$ cat config.mk
export PLATFORM = ihp-sg13g2
export DESIGN_NAME = serial_deserializer
export DESIGN_NICKNAME = d
export VERILOG_FILES = /design/src/rtl/serial_deserializer.sv
export SDC_FILE = /design/constraint.sdc
export NUM_CORES = 1
export LEC_CHECK = 0
export BUFFER_PORTS_ARGS = -buffer_cell sg13g2_buf_1
export CAP_MARGIN = 10
export CORE_MARGIN = 24
export CORE_UTILIZATION = 38
export CTS_CLUSTER_SIZE = 6
export DETAILED_ROUTE_END_ITERATION = 12
export SYNTH_ARGS = -nofsm -noshare
export SYNTH_HDL_FRONTEND = slang
export SYNTH_SLANG_ARGS = --single-unit
$ cat constraint.sdc
create_clock -name clock_1MHz -period 2.4 [get_ports clock_1MHz]
set_input_delay 0.48 -clock clock_1MHz [delete_from_list [all_inputs] [get_ports clock_1MHz]]
set_output_delay 0.48 -clock clock_1MHz [all_outputs]
set_load 0.02 [all_outputs]
$ cat src/rtl/serial_deserializer.sv
// Serial-to-parallel front end for the byte queue: assembles WIDTH strobed bits
// into a word, then holds it (back-pressuring the source) until the queue takes it.
module serial_deserializer #(
    parameter int WIDTH     = 8,
    parameter bit MSB_FIRST = 1'b1
) (
    input  logic                         clock_1MHz,
    input  logic                         rst,
    input  logic                         data_in,
    input  logic                         write_in,
    input  logic                         queue_full_in,
    output logic                         status_out,
    output logic                         enqueue_out,
    output logic [WIDTH-1:0]             data_out,
    output logic                         overrun_out,
    output logic [$clog2(WIDTH+1)-1:0]   bit_count_out
);

    localparam int CW = $clog2(WIDTH + 1);
    localparam logic [CW-1:0] LAST_BIT = CW'(WIDTH - 1);

    typedef enum logic {ACCEPT = 1'b0, HOLD = 1'b1} state_t;

    state_t           state, state_next;
    logic [WIDTH-1:0] shift_reg;
    logic             accept_bit;
    logic             word_done;

    function automatic logic [WIDTH-1:0] shift_in(input logic [WIDTH-1:0] cur, input logic b);
        if (MSB_FIRST)
            return {cur[WIDTH-2:0], b};
        else
            return {b, cur[WIDTH-1:1]};
    endfunction

    assign accept_bit = (state == ACCEPT) && write_in;
    assign word_done  = accept_bit && (bit_count_out == LAST_BIT);

    always_ff @(posedge clock_1MHz or negedge rst) begin
        if (!rst)
            state <= ACCEPT;
        else
            state <= state_next;
    end

    always_comb begin
        state_next = state;
        case (state)
            ACCEPT: if (word_done) state_next = HOLD;
            HOLD:   if (!queue_full_in) state_next = ACCEPT;
            default: state_next = ACCEPT;
        endcase
    end

    always_comb begin
        status_out = (state == ACCEPT);
    end

    // Datapath: shift/count in ACCEPT, word capture on the last bit, push pulse out of HOLD.
    always_ff @(posedge clock_1MHz or negedge rst) begin
        if (!rst) begin
            shift_reg     <= '0;
            bit_count_out <= '0;
            data_out      <= '0;
            enqueue_out   <= 1'b0;
            overrun_out   <= 1'b0;
        end else begin
            enqueue_out <= (state == HOLD) && !queue_full_in;
            if ((state == HOLD) && write_in)
                overrun_out <= 1'b1;
            if (accept_bit) begin
                shift_reg <= shift_in(shift_reg, data_in);
                if (word_done) begin
                    data_out      <= shift_in(shift_reg, data_in);
                    bit_count_out <= '0;
                end else begin
                    bit_count_out <= bit_count_out + 1'b1;
                end
            end
        end
    end

endmodule
# Word level (Yosys, flattened, before mapping)
# Index checks and enable logic that the tools add are counted.
[op_classes]
add_sub_neg = 1
multipliers = 0
div = 0
order_cmp = 0
eq_ne = 1
n_shift = 0
muxes = 4
n_bitwise = 1
n_reduce_logical = 6
[ops]
columns = ["op", "n"]
rows = [
  ["$add A4 B1 Y4 const B", 1],
  ["$eq A4 B3 Y1 const B", 1],
  ["$logic_and A1 B1 Y1", 4],
  ["$mux W4", 1],
  ["$mux W1", 2],
  ["$pmux W1 S2", 1],
  ["$reduce_and A2 Y1", 1],
  ["$logic_not A1 Y1", 1],
  ["$not A1 Y1", 1],
]
[word_totals]
register_bits = 22
latchBits = 0
mem_bits_rw = 0
mem_bits_ro = 0
in_bits = 5
out_inout_bits = 15
n_memories = 0

# Depth between registers and ports, before layout
# Gate-level depths: netlist of run 1.
[logic_depth]
ltp_word = 5
depth_mapped = 4
ltp_nobuf = 3

# Worst setup path after synthesis of run 1
# Ideal clock, no wire load.
[synth_path]
path_type = "in2reg"
from = "in write_in"
to = "reg data_out[0]"
setup_ns = 0.122
t_arrival_ns = 1.141
required_time_ns = 2.278
setup_slack_ns = 1.136
cell_stages = 3
path_buffers = 0
cell_sequence = "nand2b_2 -> nor4_2 -> mux2_1"
[synth_via]
elab_chain_cells = 3
[synth_lines]
columns = ["item", "line_no", "text"]
rows = [
  ["start: declaration", "10", "input logic write_in,"],
  ["$logic_and A1 B1 Y1 *", "36", "assign accept_bit = (state == ACCEPT) && write_in;"],
  ["$logic_and A1 B1 Y1", "37", "assign word_done = accept_bit && (bit_count_out == LAST_BIT);"],
  ["$reduce_and A2 Y1 (no source line) *", "n/a", ""],
  ["end signal: assignment", "74", "data_out <= shift_in(shift_reg, data_in);"],
  ["end: declaration", "14", "output logic [WIDTH-1:0] data_out,"],
]
# Mark *: on every way between the ends. The rest lies on a longest branch, timed or not.
# A chain may end at the register's enable or synchronous reset.

# Final worst setup path of run 1
[layout_path]
from = "in write_in"
to = "reg data_out[6]"
# The elaborated chain is that of the path after synthesis.

==> summary.md, run 1 <==
| Metric | Value |
|---|---|
| Outcome | `completed` |
| Final Setup Violations | `0` |
| CP Launch Type | `primary input` |
| Initial antenna violation count | `0` |
| Number of diodes | `0` |
| Synthesized cell area | `about 1500 um2` |
| Synthesized Nets | `59` |
| Total core area | `3830 um2` |
| PD cells | `approximately 690 nW/um2` |
| CTS H-Tree Depth | `2` |
| Clock-pin slew on the worst setup and hold paths | `0.07 ns` |
| Area growth syn-to-layout | `14.6%` |
| Pleak | `about 140 nW` |
| Starting Density | `0.399` |
| Die area | `around 12000 um2` |
| Area leader, netlist | `dfrbpq_1` |
| Period utilization | `0.530` |
| Delay-heaviest family, CP | `simple AND/OR/NAND/NOR gates` |
| Critical Path Max Stage Delay | `between 0.2 and 0.3 ns` |
| CTS Hold Bufs | `0` |
| CP Data Arrival Time | `between 1 and 1.5 ns` |
| Synth warn | `1` |
| Skew-Pair Late Insertion Delay | `around 0.20 ns` |
| Drt first pass iters | `4` |
| Rows | `16` |
| Fin. Hold Viols | `0` |
| Setup clock skew after layout | `0.00987 ns` |
| CP Max Fanout | `5` |
| Critical Path End Type | `flip-flop` |
| Final hold slack | `0.293 ns` |
| Req. time, crit path | `around 2.5 ns` |
| Clock period minus worst slack | `about 1.3 ns` |
| Pins over their fanout limit | `0` |
| Placed cell area | `1690 um2` |
| Number of fill cells in the layout | `roughly 230` |
| Vias in the first global route | `between 500 and 600` |
| GRT Total Usage | `0.0277` |
| Grt ovf | `0` |
| Via/cell ratio | `~5.7` |
| Number of register bits inferred by synthesis | `22` |
| Die Width | `111 um` |
| Worst Tran Pin Value | `about 0.37 ns` |
| Largest net degree at the start of global routing | `8` |
| FMAX | `just under 800 MHz` |
| Setup TNS | `0 ns` |
| Top cells by area, synth | `dfrbpq_1 71%, mux2_1 17%, xnor2_1 2.9%, a21o_1 1.7%, nor4_2 1.4%` |
| Final slew viol count | `0` |
| Total power | `about 0.0012 W` |
| Post-DP HPWL | `roughly 1.8 mm` |
| Die H | `about 110 um` |
| CTS tree | `done` |
| # DRC | `0` |
| Cts bufs inserted | `5` |
| Routed len/inst | `~27 um` |
| Most common cell in the netlist | `dfrbpq_1` |
| Largest register FFs | `8` |
| PostCTS Resize Cnt | `0` |
| Crit path cell chain | `buf_1 > nand2b_2 > nor4_2 > buf_1 > mux2_1` |
| Placer congestion estimate | `between 0.4 and 0.5` |
| CTS Root Cell | `buf_2` |
| Syn avg cell area | `28.3 um2` |
| Unrepaired setup endpoints after global routing | `no` |
| I/O Buffers | `19` |
| Max Cap Violations | `0` |
| Fin area | `~1800 um2` |
| DR vias | `477` |
| CTS sink count | `22` |
| Commonest register cell after synthesis | `dfrbpq_1` |
| CP Buf/Inv Count | `2` |
| Fin nets | `89` |
| Multi-input gate area | `~430 um2` |
| Hold crit path type | `reg2reg` |
| Seq/Total Area, Yosys | `0.705` |
| Tapcell Cnt | `0` |
| Synthesized instance count | `between 50 and 60` |
| Library cells used by synthesis | `13` |
| # Post-CTS Setup Buffers | `0` |
| Synth cell count leaders | `22 x dfrbpq_1, 14 x mux2_1, 3 x inv_1, 3 x xnor2_1` |
| Post-route non-filler standard cell count | `84` |
| Placed insts | `77` |
| Reg area | `1080 um2` |
| Clock Path Buffers | `2` |
| Total length of routed wires | `~2.3 mm` |
| First-pass GRT wire length | `3.50 mm` |
| Post-synth top area share | `0.705` |
| DRT antenna net count | `0` |
| CP max-delay cell | `nor4_2` |
| Iteration-0 DRC Markers | `32` |
| Crit Path Category | `in2reg` |
| Peak supply drop | `3670 uV` |
| Slew headroom | `0.851` |
| Critical Path Most Common Cell | `buf_1` |
| # IOs | `20` |
| Layout cell share with drive strength beyond 1 | `0.0952` |
-- where the power goes --
part	internal [W]	total, W	switching [W]
clock	0.0000441	0.000119	0.0000745
combinational	0.000144	0.000290	0.000146
sequential	0.000727	0.000794	0.0000669
total	0.000915	0.00120	0.000288
-- worst reg2reg max path, stage delays in order, from the launching register on --
cell      delay, ns
dfrbpq_1       0.22
nand2b_2       0.15
nor4_2         0.29
buf_1          0.22
mux2_1         0.19
-- cells in the final DEF (no fill, tap or decap) --
cell type and n:
a21oi_1 1, buf_2 5, dfrbpq_1 22, mux2_2 1, nand2_1 2, nand2b_2 1, buf_1 24, nor2_1 2
nor2b_1 1, mux2_1 14, a21o_1 2, inv_1 5, nor4_2 1, xnor2_1 3
-- per-layer routing --
metal / wire length (um) / up-vias / track usage
Metal2: 1260 / 210 / 0.0729
Metal1: - / 261 / -
Metal4: 31 / 0 / 0
Metal5: 0 / - / 0
Metal3: 960 / 6 / 0.0419
-- cells by family (layout without fill, tap and decap cells) --
family | count (synthesis) | count (layout) | share of synthesized area
and+or+nand+nor | 7 | 7 | 0.0487
DFF | 22 | 22 | 0.705
buffers and inverters | 4 | 34 | 0.0154
muxes | 15 | 15 | 0.179
AOI/OAI and AO/OA | 3 | 3 | 0.0226
xor gates and xnor gates | 3 | 3 | 0.0285
-- per-stage QoR --
stage,utilization,worst slack [ns]
CTS,0.457,1.13
finish,0.457,1.13
global route,0.457,1.07
detailed placement,0.442,0.918
floorplan,-,1.14
global placement,0.442,0.944
-- path summary, 6_finish.rpt --
check | start | end | slack, ns | depth (start not counted)
max | write_in | data_out[6] | 1.13 | 5
min | overrun_out | overrun_out | 0.29 | 1
max reg2reg | state | data_out[6] | 1.21 | 4
min reg2reg | overrun_out | overrun_out | 0.29 | 1
max in group asynchronous | rst | data_out[3] | 1.28 | 4
min in group asynchronous | rst | enqueue_out | 0.54 | 1
-- area by class of cell --
type	instances	area share
flip-flops and latches	22	0.616
multi-input cells	28	0.244
repair buffers	24	0.0995
clock buffers	5	0.0259
inverters	3	0.00933
clock inverters	2	0.00622
No activity file was read; power rests on OpenSTA's default activity.
==> inputs of run 2 (changes only) <==
==> constraint.sdc (replaced) <==
create_clock -name clock_1MHz -period 1 [get_ports clock_1MHz]
set_input_delay 0.2 -clock clock_1MHz [delete_from_list [all_inputs] [get_ports clock_1MHz]]
set_output_delay 0.2 -clock clock_1MHz [all_outputs]
set_load 0.02 [all_outputs]
==> summary.md, run 2 (synthesis results as in run 1) <==
| Metric | Value |
|---|---|
| Drt first pass iters | `4 (unchanged)` |
| Die area | `12400 um2 (unchanged)` |
| Via/cell ratio | `5.43 (-4.4%)` |
| Number of fill cells in the layout | `227 (-0.44%)` |
| Die Width | `111 um (unchanged)` |
| Vias in the first global route | `560 (+9.4%)` |
| Max Cap Violations | `0 (unchanged)` |
| CTS sink count | `22 (unchanged)` |
| Iteration-0 DRC Markers | `23 (-28%)` |
| Number of diodes | `0 (unchanged)` |
| Starting Density | `0.399 (unchanged)` |
| Placer congestion estimate | `0.487 (about the same)` |
| Fin area | `1790 um2 (+2.1%)` |
| CP Max Fanout | `5 (unchanged)` |
| Total length of routed wires | `2.28 mm (+1.1%)` |
| Req. time, crit path | `1.08 ns (-1.40 ns)` |
| CTS H-Tree Depth | `2 (unchanged)` |
| Pleak | `136 nW (-1.0%)` |
| Post-DP HPWL | `1.83 mm (+1.4%)` |
| Layout cell share with drive strength beyond 1 | `0.186 (+0.0908)` |
| Commonest cells after routing, fill and taps aside | `22 x buf_1, 19 x dfrbpq_1, 14 x mux2_1, 8 x buf_2, 5 x inv_1` |
| # Post-CTS Setup Buffers | `0 (unchanged)` |
| Delay-heaviest family, CP | `simple AND/OR/NAND/NOR gates` |
| Fin nets | `90 (+1.1%)` |
| DRT antenna net count | `0 (unchanged)` |
| # DRC | `0 (unchanged)` |
| Flop-to-flop setup slack | `0.09 ns (-1.12 ns)` |
| Total power | `0.00294 W (+140%)` |
| CP Buf/Inv Count | `1 (-1)` |
| Initial antenna violation count | `0 (unchanged)` |
| Largest register FFs | `8 (unchanged)` |
| Period utilization | `0.905` |
| Final Setup Violations | `0 (unchanged)` |
| Rows | `16 (unchanged)` |
| GRT Total Usage | `0.0280 (+0.000250)` |
| Worst Tran Pin Value | `0.195 ns (-0.179 ns)` |
| Cts bufs inserted | `5 (unchanged)` |
| CP Data Arrival Time | `0.99 ns (-0.36 ns)` |
| Crit path cell chain | `nand2b_2 > nor4_2 > buf_1 > mux2_1` |
| Critical Path Max Stage Delay | `0.21 ns (-0.08 ns)` |
| Hold crit path type | `in2reg` |
| Clock period minus worst slack | `slightly above 0.9 ns` |
| Fin. Hold Viols | `0 (unchanged)` |
| Grt ovf | `0 (unchanged)` |
| Setup TNS | `0 ns (unchanged)` |
| PostCTS Resize Cnt | `0 (unchanged)` |
| Critical Path End Type | `flip-flop` |
| Place WS | `0.0556 ns (-0.862 ns)` |
| Placed cell area | `1720 um2 (+1.7%)` |
| Die H | `111 um (unchanged)` |
| Tapcell Cnt | `0 (unchanged)` |
| Final slew viol count | `0 (unchanged)` |
| # IOs | `20 (unchanged)` |
| Setup clock skew after layout | `0.00775 ns (-0.00212 ns)` |
| Outcome | `completed` |
| R2R Path Start | `state` |
| Routed len/inst | `26.5 um (-1.3%)` |
| Final setup margin | `0.0948 ns (-1.03 ns)` |
| Largest net degree at the start of global routing | `9 (+1)` |
| First-pass GRT wire length | `3.50 mm (unchanged)` |
| CTS tree | `done` |
| Clock Path Buffers | `2 (unchanged)` |
| FMAX | `1100 MHz` |
| CP max-delay cell | `dfrbpq_2` |
| CTS Root Cell | `buf_2` |
| CP startpoint | `state` |
| PD cells | `1640 nW/um2 (+140%)` |
| Pins over their fanout limit | `0 (unchanged)` |
| CTS Hold Bufs | `0 (unchanged)` |
| I/O Buffers | `19 (unchanged)` |
| Commonest non-fill, non-tap cell in the layout | `buf_1` |
| CP Launch Type | `flip-flop` |
| Peak supply drop | `6440 uV (+76%)` |
| Area growth syn-to-layout | `17.0%` |
| Clock-pin slew on the worst setup and hold paths | `0.07 ns (about the same)` |
| Crit Path Category | `reg2reg` |
| Min-delay src | `queue_full_in` |
| Slew headroom | `0.922 (+0.0713)` |
| Skew-Pair Late Insertion Delay | `0.19 ns (about the same)` |
| DR vias | `467 (-2.1%)` |
| Unrepaired setup endpoints after global routing | `no` |
| Total core area | `3830 um2 (unchanged)` |
-- run 2: changes by cell type in the layout (fill, tap and decap cells not counted), moves of 2 or more --
cell | before | now
dfrbpq_2 | 0 | 3
buf_2 | 5 | 8
dfrbpq_1 | 22 | 19
buf_1 | 24 | 22
-- run 2: path summary, 6_finish.rpt --
| path | endpoint | depth (start not counted) |
|---|---|---|
| max in group asynchronous | data_out[1] | 2 |
| setup / recovery | data_out[0] | 4 |
| hold / removal | enqueue_out | 2 |
| hold reg to reg | overrun_out | 1 |
| min in group asynchronous | data_out[3] | 1 |
| setup reg to reg | data_out[0] | 4 |
-- run 2: layout make-up --
cell class	instances	area (um2)	area share
Clock buffer	6	52.6	0.0294
Timing Repair Buffer	25	194	0.109
Sequential cell	22	1080	0.606
Multi-Input combinational cell	28	430	0.241
Clock inverter	2	10.9	0.00609
Inverter	3	16.3	0.00914
-- run 2: worst register-to-register path: cells and delay by family (launching register included) --
family	cells	stage delay, ns
DFF	1	0.21
and+or+nand+nor	2	0.24
buffers and inverters	1	0.15
muxes	1	0.18
-- run 2: per-layer routing --
layer	vias up	global-route usage	wire length, um
Metal1	263	-	-
Metal2	200	0.0683	1300
Metal3	4	0.0463	968
Metal4	0	0	6
Metal5	-	0	0
-- run 2: report_power, final --
group	internal [W]	total, W	switching (W)
Clock	0.000117	0.000299	0.000182
Combinational	0.000360	0.000722	0.000362
Sequential	0.00175	0.00192	0.000162
-- run 2: per-stage QoR --
step                utilization  hold WS (ns)  cells
floorplan                     -         0.253     54
global placement          0.450         0.274     78
detailed placement        0.450         0.275     78
CTS                       0.466         0.117     86
global route              0.466        0.0885     86
finish                    0.466         0.130     86
==> inputs of run 3 (changes only) <==
--- a/config.mk
+++ b/config.mk
@@ -5,12 +5,12 @@
 export SDC_FILE = /design/constraint.sdc
 export NUM_CORES = 1
 export LEC_CHECK = 0
-export BUFFER_PORTS_ARGS = -buffer_cell sg13g2_buf_1
 export CAP_MARGIN = 10
 export CORE_MARGIN = 24
 export CORE_UTILIZATION = 38
 export CTS_CLUSTER_SIZE = 6
 export DETAILED_ROUTE_END_ITERATION = 12
+export DONT_BUFFER_PORTS = 1
 export SYNTH_ARGS = -nofsm -noshare
 export SYNTH_HDL_FRONTEND = slang
 export SYNTH_SLANG_ARGS = --single-unit
==> summary.md, run 3 (synthesis results as in run 1) <==
| Metric | Value |
|---|---|
| Max Cap Violations | `0 (unchanged)` |
| DRT antenna net count | `0 (unchanged)` |
| Hold crit path type | `in2reg` |
| CTS H-Tree Depth | `2 (unchanged)` |
| Clock-pin slew on the worst setup and hold paths | `0.07 ns (about the same)` |
| Starting Density | `0.399 (unchanged)` |
| Post-DP HPWL | `1.74 mm (-5.1%)` |
| CTS Hold Bufs | `0 (unchanged)` |
| # Post-CTS Setup Buffers | `0 (unchanged)` |
| Via/cell ratio | `6.01 (+11%)` |
| Iteration-0 DRC Markers | `29 (+26%)` |
| Placed insts | `62 (-21%)` |
| Final Setup Violations | `0 (unchanged)` |
| Layout cell share with drive strength beyond 1 | `0.171 (-0.0146)` |
| Fin area | `1660 um2 (-7.2%)` |
| Cts bufs inserted | `5 (unchanged)` |
| Wl on Metal2 | `1.28 mm (-1.6%)` |
| Critical Path Max Stage Delay | `0.21 ns (about the same)` |
| Min-delay src | `queue_full_in` |
| Final slew viol count | `0 (unchanged)` |
| Die area | `12400 um2 (unchanged)` |
| Grt ovf | `0 (unchanged)` |
| CTS Root Cell | `buf_2` |
| Outcome | `completed` |
| Post-route non-filler standard cell count | `70 (-19%)` |
| Setup clock skew after layout | `0.0105 ns (+0.00278 ns)` |
| Unrepaired setup endpoints after global routing | `no` |
| Crit Path Category | `reg2reg` |
| PD cells | `1710 nW/um2 (+4.3%)` |
| Largest register FFs | `8 (unchanged)` |
| Skew-Pair Late Insertion Delay | `0.20 ns (about the same)` |
| # DRC | `0 (unchanged)` |
| First-pass GRT wire length | `3.35 mm (-4.3%)` |
| Commonest non-fill, non-tap cell in the layout | `dfrbpq_1` |
| R2r endpoint | `data_out[6]` |
| Tapcell Cnt | `0 (unchanged)` |
| CTS tree | `done` |
| Die Width | `111 um (unchanged)` |
| Worst Tran Pin Value | `0.143 ns (-0.0523 ns)` |
| CP Max Fanout | `5 (unchanged)` |
| Top Metal Used | `Metal4` |
| Slew headroom | `0.943 (+0.0208)` |
| Peak supply drop | `5500 uV (-15%)` |
| Drt first pass iters | `4 (unchanged)` |
| Area growth syn-to-layout | `8.55%` |
| Vias in the first global route | `465 (-17%)` |
| Routed wl Metal3 | `907 um (-6.3%)` |
| Period utilization | `0.931 (+0.0262)` |
| Rows | `16 (unchanged)` |
| GRT Total Usage | `0.0270 (-0.00100)` |
| DR vias | `421 (-9.9%)` |
| FMAX | `1070 MHz (-2.8%)` |
| Placed cell area | `1590 um2 (-7.5%)` |
| Placer congestion estimate | `0.486 (-0.16%)` |
| Fin. Hold Viols | `0 (unchanged)` |
| CP Launch Type | `flip-flop` |
| CTS sink count | `22 (unchanged)` |
| Req. time, crit path | `1.08 ns (about the same)` |
| Worst min-delay path endpoint | `enqueue_out` |
| Clock Path Buffers | `2 (unchanged)` |
| Routed wl Metal4 | `8 um (+33%)` |
| CP Data Arrival Time | `1.01 ns (+0.02 ns)` |
| Hold Path Depth | `1 (-1)` |
| Total core area | `3830 um2 (unchanged)` |
| Number of diodes | `0 (unchanged)` |
| Total length of routed wires | `2.20 mm (-3.5%)` |
| R2R Path Start | `state` |
| Pins over their fanout limit | `0 (unchanged)` |
| Fin nets | `74 (-18%)` |
| Routed len/inst | `31.4 um (+19%)` |
| Initial antenna violation count | `0 (unchanged)` |
| PostCTS Resize Cnt | `0 (unchanged)` |
| Pleak | `146 nW (+7.4%)` |
| Crit path cell chain | `nand2b_2 > nor4_2 > buf_1 > mux2_1` |
| Die H | `111 um (unchanged)` |
| # IOs | `20 (unchanged)` |
| CP max-delay cell | `dfrbpq_2` |
| Largest net degree at the start of global routing | `23 (+14)` |
| I/O Buffers | `0 (-19)` |
| Reg2reg path depth | `4 (unchanged)` |
| Critical Path End Type | `flip-flop` |
| Flop-to-flop setup slack | `0.07 ns (-0.03 ns)` |
| Commonest cells after routing, fill and taps aside | `19 x dfrbpq_1, 14 x mux2_1, 10 x buf_1, 5 x inv_1, 5 x buf_2` |
| Clock period minus worst slack | `0.931 ns (+0.0262 ns)` |
## run 3: changes by cell type in the layout (fill, tap and decap cells not counted), sizes merged
cell	before	now
buf	31	15
## run 3: routing by layer
metal,vias up,track usage
Metal5,-,0
Metal4,0,0
Metal3,2,0.0402
Metal2,188,0.0717
Metal1,231,-
## run 3: area by class of cell
cell class	count	area, um2
Timing Repair Buffer	9	65.3
Fill cell	216	2170
Inverter	3	16.3
Clock buffer	6	52.6
Clock inverter	2	10.9
Sequential cell	22	1080
Multi-Input combinational cell	28	430
## run 3: how the worst max path moves through the flow
stage | startpoint | endpoint | depth (start not counted)
global route | state | data_out[3] | 4
CTS | state | data_out[1] | 4
finish | state | data_out[6] | 4
detailed placement | state | data_out[6] | 4
global placement | state | data_out[1] | 4
floorplan | state | data_out[0] | 3
## run 3: worst max-delay path, delay by kind of cell (launching register included)
kind	cells	cell delay, ns
simple gates	2	0.23
buf+inv	1	0.17
flops	1	0.21
mux	1	0.19
## run 3: metrics by stage
stage | util | setup TNS [ns] | power [W] | hold WS, ns | setup slack (ns)
after floorplan | - | -0.245 | 0.00241 | 0.253 | -0.0306
after global placement | 0.416 | 0 | 0.00258 | 0.267 | 0.104
after detailed placement | 0.416 | 0 | 0.00260 | 0.268 | 0.0890
after CTS | 0.433 | 0 | 0.00288 | 0.0609 | 0.0625
after global routing | 0.433 | 0 | 0.00299 | 0.0410 | 0.0132
final | 0.433 | 0 | 0.00284 | 0.0621 | 0.0686
## run 3: report_power, final
| group | internal [W] | switching, W |
|---|---|---|
| sequential | 0.00176 | 0.000272 |
| combinational | 0.000294 | 0.000221 |
| clock | 0.000117 | 0.000179 |
